[config.mk]
export PLATFORM = asap7
export DESIGN_NAME = axis_ascon_aead128_scoreboard
export DESIGN_NICKNAME = d
export VERILOG_FILES = /design/src/rtl/ascon_scoreboard_pkg.sv /design/src/rtl/axis_sync_fifo.sv /design/src/rtl/axis_ascon_aead128_scoreboard.sv
export SDC_FILE = /design/constraint.sdc
export NUM_CORES = 2
export LEC_CHECK = 0
export BUFFER_PORTS_ARGS = -buffer_cell BUFx4_ASAP7_75t_R
export CORE_AREA = 1 1 55.3 55.5
export CORNER = TC
export DETAILED_ROUTE_END_ITERATION = 8
export DIE_AREA = 0 0 56.3 56.5
export PLACE_DENSITY_LB_ADDON = 0.1
export SLEW_MARGIN = 20
export SYNTH_ARGS = -nofsm -noshare
export SYNTH_HDL_FRONTEND = slang
export SYNTH_SLANG_ARGS = --single-unit
[constraint.sdc]
# times in ps, capacitances in fF
create_clock -name clk -period 1000 [get_ports clk]
set_clock_uncertainty 10 [all_clocks]
set_input_delay 150 -clock clk [delete_from_list [all_inputs] [get_ports clk]]
set_output_delay 150 -clock clk [all_outputs]
set_load 5 [all_outputs]
[src/rtl/ascon_scoreboard_pkg.sv]
// ascon_scoreboard_pkg
// Shared types and helpers for the Ascon-AEAD128 loopback scoreboard:
//   ij_state_t  - injection FSM states
//   ck_state_t  - check FSM states
//   keep2mask() - expands a byte-keep vector into a per-bit mask
package ascon_scoreboard_pkg;

   typedef enum logic [1:0] {IJ_IDLE, IJ_ARMED, IJ_ACTIVE} ij_state_t;
   typedef enum logic       {CK_DATA, CK_TAG}              ck_state_t;

   // Widest keep vector supported; callers cast to/from their own width.
   localparam int MAX_KW = 64;

   function automatic logic [MAX_KW*8-1:0] keep2mask(input logic [MAX_KW-1:0] keep);
      logic [MAX_KW*8-1:0] m;
      m = '0;
      for (int i = 0; i < MAX_KW; i++) m[i*8 +: 8] = {8{keep[i]}};
      return m;
   endfunction

endpackage

[src/rtl/axis_sync_fifo.sv]
// axis_sync_fifo
// Single-clock valid/ready FIFO with first-word fall-through.
//   clk, rst               clock, asynchronous active-high reset (pointers only)
//   s_valid/s_ready/s_data write side; s_ready = not full
//   m_valid/m_ready/m_data read side;  m_valid = not empty, m_data is the head
// Both readies come from pre-edge state, so a pop while full frees no slot
// for a push in the same cycle.
module axis_sync_fifo #(
   parameter int aw = 4,
   parameter int dw = 8
) (
   input  logic          clk,
   input  logic          rst,
   input  logic          s_valid,
   output logic          s_ready,
   input  logic [dw-1:0] s_data,
   output logic          m_valid,
   input  logic          m_ready,
   output logic [dw-1:0] m_data
);

   logic [dw-1:0] mem [2**aw];
   logic [aw:0]   wr_ptr, rd_ptr;
   logic          push, pop;

   // Extra pointer bit distinguishes full from empty.
   assign m_valid = wr_ptr != rd_ptr;
   assign s_ready = !((wr_ptr[aw] != rd_ptr[aw]) && (wr_ptr[aw-1:0] == rd_ptr[aw-1:0]));
   assign m_data  = mem[rd_ptr[aw-1:0]];
   assign push    = s_valid && s_ready;
   assign pop     = m_ready && m_valid;

   always_ff @(posedge clk)
      if (push) mem[wr_ptr[aw-1:0]] <= s_data;

   always_ff @(posedge clk or posedge rst)
      if (rst) begin
         wr_ptr <= '0;
         rd_ptr <= '0;
      end else begin
         if (push) wr_ptr <= wr_ptr + 1'b1;
         if (pop)  rd_ptr <= rd_ptr + 1'b1;
      end

endmodule

[src/rtl/axis_ascon_aead128_scoreboard.sv]
// axis_ascon_aead128_scoreboard
// Loopback self-test scoreboard for an Ascon-AEAD128 encrypt->decrypt chain.
//   s_ref_*   tap of encryptor plaintext, buffered in the reference FIFO
//   s_lnk_* / m_lnk_*  inline ciphertext link, zero latency, optional XOR fault
//   s_chk_*   decryptor plaintext, compared beat-by-beat against the reference
//   s_tag_*   decryptor tag result (0 = authentic), one per message
//   inj_*     arm one bit-error injection on a chosen beat of the next message
//   err_clr   clears data_err / desync
//   msg_pass_cnt/msg_fail_cnt saturating message counters
//   data_err, desync sticky error flags; inj_busy injection armed or in flight
module axis_ascon_aead128_scoreboard
   import ascon_scoreboard_pkg::*;
#(
   parameter int dw      = 128,
   parameter int kw      = dw/8,
   parameter int fifo_aw = 4,
   parameter int msg_aw  = 2,
   parameter int cnt_w   = 32
) (
   input  logic             clk,
   input  logic             rst,
   input  logic             s_ref_tvalid,
   output logic             s_ref_tready,
   input  logic             s_ref_tlast,
   input  logic [dw-1:0]    s_ref_tdata,
   input  logic [kw-1:0]    s_ref_tkeep,
   input  logic             s_lnk_tvalid,
   output logic             s_lnk_tready,
   input  logic             s_lnk_tlast,
   input  logic [dw-1:0]    s_lnk_tdata,
   input  logic [kw-1:0]    s_lnk_tkeep,
   output logic             m_lnk_tvalid,
   input  logic             m_lnk_tready,
   output logic             m_lnk_tlast,
   output logic [dw-1:0]    m_lnk_tdata,
   output logic [kw-1:0]    m_lnk_tkeep,
   input  logic             s_chk_tvalid,
   output logic             s_chk_tready,
   input  logic             s_chk_tlast,
   input  logic [dw-1:0]    s_chk_tdata,
   input  logic [kw-1:0]    s_chk_tkeep,
   input  logic             s_tag_tvalid,
   output logic             s_tag_tready,
   input  logic [127:0]     s_tag_tdata,
   input  logic             inj_arm,
   input  logic [15:0]      inj_beat,
   input  logic [dw-1:0]    inj_mask,
   input  logic             err_clr,
   output logic [cnt_w-1:0] msg_pass_cnt,
   output logic [cnt_w-1:0] msg_fail_cnt,
   output logic             data_err,
   output logic             desync,
   output logic             inj_busy
);

   localparam int rw = 1 + dw + kw;

   logic [dw-1:0] ref_mask, chk_mask;
   logic [rw-1:0] ref_q;
   logic          ref_valid, flag_ready, flag_valid, flag_q, flag_d;
   logic          lnk_hs, chk_hs, tag_hs, flag_push;
   logic          in_msg, hit, hit_seen, msg_bad;
   logic          last_mis, beat_mis, tag_pass, derr_set;
   logic [15:0]   beat_cnt, inj_beat_q;
   logic [dw-1:0] inj_mask_q;
   ij_state_t     ij_state, ij_next;
   ck_state_t     ck_state, ck_next;

   // ---------------- reference FIFO ----------------
   assign ref_mask = dw'(keep2mask(MAX_KW'(s_ref_tkeep)));

   axis_sync_fifo #(.aw(fifo_aw), .dw(rw)) u_ref_fifo (
      .clk     (clk),
      .rst     (rst),
      .s_valid (s_ref_tvalid),
      .s_ready (s_ref_tready),
      .s_data  ({s_ref_tlast, s_ref_tdata & ref_mask, s_ref_tkeep}),
      .m_valid (ref_valid),
      .m_ready (chk_hs),
      .m_data  (ref_q)
   );

   // ---------------- link path + injection ----------------
   assign m_lnk_tvalid = s_lnk_tvalid && flag_ready;
   assign s_lnk_tready = m_lnk_tready && flag_ready;
   assign lnk_hs       = s_lnk_tvalid && s_lnk_tready;
   assign m_lnk_tlast  = s_lnk_tlast;
   assign m_lnk_tkeep  = s_lnk_tkeep;

   // The current link message is the injected one either while ACTIVE, or
   // while ARMED on its opening beat (so beat 0 is injectable too).
   assign in_msg      = (ij_state == IJ_ACTIVE) || (ij_state == IJ_ARMED && beat_cnt == '0);
   assign hit         = in_msg && (beat_cnt == inj_beat_q);
   assign m_lnk_tdata = s_lnk_tdata ^ (hit ? inj_mask_q : '0);
   assign flag_push   = lnk_hs && s_lnk_tlast;
   assign flag_d      = in_msg && (hit_seen || (hit && |inj_mask_q));
   assign inj_busy    = ij_state != IJ_IDLE;

   axis_sync_fifo #(.aw(msg_aw), .dw(1)) u_flag_fifo (
      .clk     (clk),
      .rst     (rst),
      .s_valid (flag_push),
      .s_ready (flag_ready),
      .s_data  (flag_d),
      .m_valid (flag_valid),
      .m_ready (tag_hs),
      .m_data  (flag_q)
   );

   always_ff @(posedge clk or posedge rst)
      if (rst) ij_state <= IJ_IDLE;
      else     ij_state <= ij_next;

   always_comb begin
      ij_next = ij_state;
      unique case (ij_state)
         IJ_IDLE:   if (inj_arm) ij_next = IJ_ARMED;
         IJ_ARMED:  if (lnk_hs && beat_cnt == '0) ij_next = s_lnk_tlast ? IJ_IDLE : IJ_ACTIVE;
         IJ_ACTIVE: if (lnk_hs && s_lnk_tlast) ij_next = IJ_IDLE;
         default:   ij_next = IJ_IDLE;
      endcase
   end

   always_ff @(posedge clk or posedge rst)
      if (rst) begin
         beat_cnt   <= '0;
         inj_beat_q <= '0;
         inj_mask_q <= '0;
         hit_seen   <= 1'b0;
      end else begin
         if (ij_state == IJ_IDLE && inj_arm) begin
            inj_beat_q <= inj_beat;
            inj_mask_q <= inj_mask;
         end
         if (lnk_hs) beat_cnt <= s_lnk_tlast ? '0 : beat_cnt + 16'd1;
         if (lnk_hs && s_lnk_tlast)              hit_seen <= 1'b0;
         else if (lnk_hs && hit && |inj_mask_q)  hit_seen <= 1'b1;
      end

   // ---------------- check path ----------------
   assign chk_mask     = dw'(keep2mask(MAX_KW'(s_chk_tkeep)));
   assign s_chk_tready = (ck_state == CK_DATA) && ref_valid && flag_valid;
   assign chk_hs       = s_chk_tvalid && s_chk_tready;
   assign s_tag_tready = ck_state == CK_TAG;
   assign tag_hs       = s_tag_tvalid && s_tag_tready;

   assign last_mis = chk_hs && (s_chk_tlast != ref_q[rw-1]);
   assign beat_mis = chk_hs && (((s_chk_tdata & chk_mask) != ref_q[kw +: dw]) ||
                                (s_chk_tkeep != ref_q[kw-1:0]) || last_mis);
   // An injected message must fail authentication; a clean one must pass
   // with matching data.
   assign tag_pass = flag_q ? |s_tag_tdata : (~|s_tag_tdata && !msg_bad);
   assign derr_set = tag_hs && !flag_q && msg_bad;

   always_ff @(posedge clk or posedge rst)
      if (rst) ck_state <= CK_DATA;
      else     ck_state <= ck_next;

   always_comb begin
      ck_next = ck_state;
      unique case (ck_state)
         CK_DATA: if (chk_hs && s_chk_tlast) ck_next = CK_TAG;
         CK_TAG:  if (tag_hs) ck_next = CK_DATA;
         default: ck_next = CK_DATA;
      endcase
   end

   always_ff @(posedge clk or posedge rst)
      if (rst) begin
         msg_bad      <= 1'b0;
         msg_pass_cnt <= '0;
         msg_fail_cnt <= '0;
         data_err     <= 1'b0;
         desync       <= 1'b0;
      end else begin
         if (tag_hs)        msg_bad <= 1'b0;
         else if (beat_mis) msg_bad <= 1'b1;
         if (tag_hs && tag_pass && msg_pass_cnt != '1)  msg_pass_cnt <= msg_pass_cnt + 1'b1;
         if (tag_hs && !tag_pass && msg_fail_cnt != '1) msg_fail_cnt <= msg_fail_cnt + 1'b1;
         // set beats clear when both land in the same cycle
         if (derr_set)     data_err <= 1'b1;
         else if (err_clr) data_err <= 1'b0;
         if (last_mis)     desync <= 1'b1;
         else if (err_clr) desync <= 1'b0;
      end

endmodule

Word level (Yosys, flattened, before mapping)
Memory sizes are Yosys's and may differ from the RTL's.
Cells that the tools add are included.
{"block": "totals", "mem_count": 2, "register_bits": 247, "ram_bits": 2324, "elab_cells": 119, "output_inout_bits": 217, "input_bits": 716}
{"block": "classes", "reduce_logical": 52, "muxes": 22, "n_addsub": 7, "eq_ne": 17, "bitwise": 4}
{"name": "u_ref_fifo.mem", "depth": 16, "width": 145, "read_ports": 1, "rd_ports_with_merged_regs": 0, "wr": 1, "line_no": "axis_sync_fifo.sv:22", "rtl": "logic [dw-1:0] mem [2**aw];"}
{"name": "u_flag_fifo.mem", "depth": 4, "width": 1, "read_ports": 1, "rd_ports_with_merged_regs": 0, "wr": 1, "line_no": "axis_sync_fifo.sv:22"}
{"op": "$and 128x128->128", "n": 2}
{"op": "$reduce_or 128->1", "n": 2}
{"op": "$mux 128", "n": 1}
{"op": "$ne 128x128->1", "n": 1}
{"op": "$xor 128x128->128", "n": 1}
{"op": "$add 32x1->32 const B", "n": 2}
{"op": "$ne 32x32->1 const B", "n": 2}
{"op": "$logic_and 1x1->1", "n": 32}
{"op": "$add 16x1->16 const B", "n": 1}
{"op": "$eq 16x16->1", "n": 1}
{"op": "$logic_not 16->1", "n": 1}
{"op": "$mux 16", "n": 1}
{"op": "$ne 16x16->1", "n": 1}
{"op": "$mux 1", "n": 14}
{"op": "$add 5x1->5 const B", "n": 2}
{"op": "$reduce_bool 2->1", "n": 5}
{"op": "$mux 2", "n": 4}
{"op": "$add 3x1->3 const B", "n": 2}
{"op": "$logic_not 1->1", "n": 6}
{"op": "$pmux 2 s3", "n": 1}
{"op": "$ne 5x5->1", "n": 1}
{"op": "$eq 4x4->1", "n": 1}
{"op": "$logic_or 1x1->1", "n": 4}
{"op": "$ne 2x1->1 const B", "n": 2}
{"op": "10 further kinds", "n": 12}

Depth between registers and ports, before layout
{"block": "logic_depth", "depth_word": 9, "depth_mapped": 16, "mapped_depth_nobuf": 11}

Hierarchy
Synthesis repeated with hierarchy kept, for this count alone.
{"block": "hier_totals", "cells_unflattened": 13640, "area_unflattened_um2": 1791.780}
{"module": "axis_sync_fifo (u_ref_fifo)", "area_per_inst_um2": 1537.651, "cells_per_inst": 11813, "seq_area_each_um2": 680.303, "instances": 1}
{"module": "axis_ascon_aead128_scoreboard", "area_per_inst_um2": 245.265, "cells_per_inst": 1763, "seq_area_each_um2": 87.567, "instances": 1}
{"module": "axis_sync_fifo (u_flag_fifo)", "area_per_inst_um2": 8.865, "cells_per_inst": 64, "seq_area_each_um2": 3.441, "instances": 1}

Worst setup path after synthesis
Ideal clock, no wire load.
{"block": "synth_timing", "kind": "input-to-reg", "from": "input s_tag_tdata[62]", "to": "register msg_fail_cnt[9]", "stages": 11, "arrival_ps": 531.2, "n_path_buf": 1, "required_time_ps": 971.0, "setup_time_ps": 19.0, "setup_slack_ps": 439.8, "path_cell_list": "OR4x1 > OR5x1 > OR4x1 > OR4x1 > AND2x2 > OR4x1 > BUFx2 > OR3x1 > OR2x2 > OR3x1 > XNOR2x2"}
{"block": "synth_between", "elab_chain_len": 7}
{"item": "start: declaration", "line_no": "axis_ascon_aead128_scoreboard.sv:44", "rtl": "input logic [127:0] s_tag_tdata,"}
{"item": "$reduce_or 128->1 *", "line_no": "axis_ascon_aead128_scoreboard.sv:152", "rtl": "assign tag_pass = flag_q ? |s_tag_tdata : (~|s_tag_tdata && !msg_bad);"}
{"item": "$logic_not 1->1", "line_no": "axis_ascon_aead128_scoreboard.sv:152"}
{"item": "$logic_and 1x1->1", "line_no": "axis_ascon_aead128_scoreboard.sv:152"}
{"item": "$mux 1 *", "line_no": "axis_ascon_aead128_scoreboard.sv:152"}
{"item": "$logic_not 1->1 *", "line_no": "axis_ascon_aead128_scoreboard.sv:179", "rtl": "if (tag_hs && !tag_pass && msg_fail_cnt != '1) msg_fail_cnt <= msg_fail_cnt + 1'b1;"}
{"item": "$logic_and 1x1->1 * (2 in a row)", "line_no": "axis_ascon_aead128_scoreboard.sv:179"}
{"item": "end signal: assignment", "line_no": "axis_ascon_aead128_scoreboard.sv:179"}
{"item": "end: declaration", "line_no": "axis_ascon_aead128_scoreboard.sv:50", "rtl": "output logic [cnt_w-1:0] msg_fail_cnt,"}
Mark *: on every way between the ends. The rest lies on a longest branch, timed or not.
A chain may end at the register's enable or synchronous reset.

Worst setup path in the final report
{"block": "layout_timing", "from": "register beat_cnt[0]", "to": "output m_lnk_tdata[88]"}
{"block": "layout_between", "elab_chain_len": 6, "word_cells_on_any_way": 7, "cone_classes": "1 x eq/ne; 1 x mux; 1 x bitwise; 4 x reduce/logical"}
{"item": "start: declaration", "line_no": "axis_ascon_aead128_scoreboard.sv:64", "rtl": "logic [15:0] beat_cnt, inj_beat_q;"}
{"item": "start signal: assignment", "line_no": "axis_ascon_aead128_scoreboard.sv:135", "rtl": "if (lnk_hs) beat_cnt <= s_lnk_tlast ? '0 : beat_cnt + 16'd1;"}
{"item": "$logic_not 16->1", "line_no": "axis_ascon_aead128_scoreboard.sv:92", "rtl": "assign in_msg = (ij_state == IJ_ACTIVE) || (ij_state == IJ_ARMED && beat_cnt == '0);"}
{"item": "$logic_and 1x1->1", "line_no": "axis_ascon_aead128_scoreboard.sv:92"}
{"item": "$logic_or 1x1->1", "line_no": "axis_ascon_aead128_scoreboard.sv:92"}
{"item": "$logic_and 1x1->1 *", "line_no": "axis_ascon_aead128_scoreboard.sv:93", "rtl": "assign hit = in_msg && (beat_cnt == inj_beat_q);"}
{"item": "$mux 128 *", "line_no": "axis_ascon_aead128_scoreboard.sv:94", "rtl": "assign m_lnk_tdata = s_lnk_tdata ^ (hit ? inj_mask_q : '0);"}
{"item": "$xor 128x128->128 *", "line_no": "axis_ascon_aead128_scoreboard.sv:94"}
{"item": "end: declaration", "line_no": "axis_ascon_aead128_scoreboard.sv:35", "rtl": "output logic [dw-1:0] m_lnk_tdata,"}
Marked as above.

==> out/metrics.cfg <==
[timing]
drv_slew=70
worst_hold_slack_ps=36.40
setup_tns_ps=0
finalHoldViolations=0
tightest_slew_ps=390.0
min_period_ps=863.9
setup_viol=0
max_slew_margin=-0.2188
fmax_mhz=1158
grt_setup_unrepaired=false
period_share=0.8639

[critical_path]
critical_path.slowest_cell=DFFASRHQNx1
timing.rr.end=msg_bad$_DFFE_PP0P_
reg2reg_from=u_ref_fifo.rd_ptr[0]$_DFFE_PP0P_
crit_fanout=128
r2r_cells=15
end_kind=output pin
path_cells=AND4x1 > AND5x1 > NAND2x1 > OR3x1 > AND2x2 > OR4x1 > BUFx6f > OR2x2 > XNOR2x2 > BUFx4
r2r_slack_ps=154
arrival_ps=704
cp_slowest_stage_delay_ps=91
crit_path_start_kind=flop
crit_type=flop to output pin
critPathRequiredTime_ps=840

[power_and_ir_drop]
p_sw_frac=0.3423
power_frac_comb=0.450
p_seq_frac=0.390
vdd_drop_max_mv=5.171
p_per_area_mw_per_mm2=9062
power_switching_mw=6.017
p_clk_frac=0.159
intPower_mw=11.56
static-leakage-power_nw=1620

[die]
pin_count=933
start_util=0.6083
core_mm2=0.002945
die_area_mm2=0.003181
row_count=201
die_y_um=56.50
die_w_um=56.30

[synth]
async_flop_share=0.09607
yosysSeqAreaShare=0.4305
synthDistinctLibCells=42
yosysTopAreaCellShare=0.3783
synth_area_mm2=0.001792
ys.flop_type=DFFHQNx1
synthCells=13977
yosysTopAreaCell=DFFHQNx1
yosys_warnings=1
synthTopCellsByArea=DFFHQNx1 (38%), AO21x1 (13%), NOR2x1 (11%), NAND2x1 (5.8%), DFFASRHQNx1 (5.2%)
avgSynthCellArea_um2=0.1282
ys_seq_elements=2571

[worst_hold_path]
min_path_type=input pin to flop
hold_depth=2
holdPathEnd=data_err$_DFFE_PP0P_
min_from=err_clr

[cts]
cts_max_level=4
cts_setup_buffers=0
cts_tree=built
path_clk_slew_ps=16
numCtsBuffers=143
cts_sinks=2571
clock-root-buffer=BUFx16f
clockBufferDepth=4
ctsResizeCount=0
clk_latency_ps=123
cts_hold_buffers=0

[final_layout]
drive_above_1_share=0.2549
antenna_cells=0
fill_cells=14859
mostFrequentLayoutCells=AO21x1 (2683), DFFHQNx1 (2324), NOR2x1 (2257)
final_nets=15023
syn2layout_area_growth_pct=8.282
final_common_cell=AO21x1

[drt]
vias=129025
dr.pass1.iters=4
wl_m4_um=8188
wire_per_inst_um=3.312
wl_m3_um=23060
drt_iter0_markers=3568
vias_per_cell=8.590
ant_nets=0
wl_m2_um=16770
wl_um=49750
drc_errors=0

[global_routing]
grt_max_degree=154
grt_pass1_wl_um=70270
grt_pass1_vias=111739
track_usage=0.1791
overflow=0

[placement]
post-dp-hpwl_um=32570
routabilityCongestion=0.6172
port_buffers=900

[outcome]
violations=slew limit
status=finished with violations

[run]
maxCapViolCount=0

==> through the flow <==
step	power [mW]	std cells	cell area, um2	worst slack [ps]	util
3_3_place_gp	14.56	14731	1848	255.9	0.6274
6_report	17.58	15021	1940	136.1	0.6586
4_1_cts	17.40	14995	1929	202.1	0.6549
3_5_place_dp	14.66	14741	1850	255.1	0.6281
5_1_grt	18.00	15021	1940	180.9	0.6586
2_1_floorplan	13.50	14223	1802	159.0	-
==> worst max-delay path by stage <==
stage / from / cells past startpoint / to
6_report: beat_cnt[0]$_DFFE_PP0P_ / 10 / m_lnk_tdata[88]
5_1_grt: beat_cnt[0]$_DFFE_PP0P_ / 10 / m_lnk_tdata[69]
4_1_cts: beat_cnt[0]$_DFFE_PP0P_ / 10 / m_lnk_tdata[105]
3_5_place_dp: u_ref_fifo.rd_ptr[2]$_DFFE_PP0P_ / 12 / msg_bad$_DFFE_PP0P_
3_3_place_gp: u_ref_fifo.rd_ptr[2]$_DFFE_PP0P_ / 12 / msg_bad$_DFFE_PP0P_
2_1_floorplan: rst / 1 / beat_cnt[0]$_DFFE_PP0P_
==> layout make-up <==
cell class / instances / area, um2 / area share
Tap cell: 605 / 17.64 / 0.009094
Multi-Input combinational cell: 9335 / 892.8 / 0.4602
Tie cell: 247 / 10.80 / 0.005569
Clock buffer: 224 / 75.70 / 0.03902
Timing Repair Buffer: 1139 / 129.9 / 0.06697
Clock inverter: 30 / 3.295 / 0.001699
Sequential cell: 2571 / 771.3 / 0.3976
Inverter: 870 / 38.42 / 0.01980
==> flip-flops by register name, summed over array words and instances, names as in the netlist <==
name / cells
beat_cnt: 16
data_err: 1
desync: 1
hit_seen: 1
ij_state: 2
inj_beat_q: 16
inj_mask_q: 128
msg_bad: 1
msg_fail_cnt: 32
msg_pass_cnt: 32
s_tag_tready: 1
u_flag_fifo.mem: 4
u_flag_fifo.rd_ptr: 3
u_flag_fifo.wr_ptr: 3
u_ref_fifo.mem: 2320
u_ref_fifo.rd_ptr: 5
u_ref_fifo.wr_ptr: 5
==> power groups by stage <==
stage / registers, mW / clock network, mW / logic (mW)
after detailed placement: 6.96 / 0 / 7.70
after global placement: 6.93 / 0 / 7.62
after global routing: 6.94 / 2.88 / 8.18
after CTS: 6.86 / 2.79 / 7.74
final: 6.86 / 2.80 / 7.92
after floorplan: 6.84 / 0 / 6.66
==> cells in the mapped netlist, types with 37 or more instances <==
library cell  count
NOR2x1         2257
AO33x2           37
OR3x1           174
OR4x1           177
OA21x2          257
AND4x1           38
AO221x1          50
NAND2x1        1195
AO22x1           86
AND2x2          590
DFFHQNx1       2324
AND3x1           88
OA211x2         790
DFFASRHQNx1     247
BUFx3            79
OR5x1            60
AO21x1         2683
BUFx2          1111
XOR2x2           74
INVx1           868
OR2x2           242
XNOR2x2         262
OAI21x1         113
==> cell families after synthesis <==
logic type	Yosys count	share of synthesized area
AND/OR/NAND/NOR	4847	0.2400
XOR/XNOR	336	0.03008
AO/OA/AOI/OAI	4152	0.2283
buffers and inverters	2070	0.07109
flip-flops	2571	0.4305
other	1	0.00002442
==> worst max-delay path: cells and delay by family (launching register included) <==
| kind | cells | cell delay (ps) |
|---|---|---|
| buffers and inverters | 2 | 62 |
| AND/OR/NAND/NOR | 7 | 277 |
| XOR/XNOR | 1 | 32 |
| flip-flops | 1 | 91 |
==> routing by layer <==
metal | GRT usage | part of all wire | up-vias
M7 | 0 | 0.000060 | -
M4 | 0.06782 | 0.16 | 1120
M2 | 0.4201 | 0.34 | 70786
M3 | 0.3538 | 0.46 | 10375
M1 | - | - | 46726
M5 | 0.03832 | 0.034 | 16
M6 | 0.00001925 | 0.00032 | 2
No activity file was read; power rests on OpenSTA's default activity.
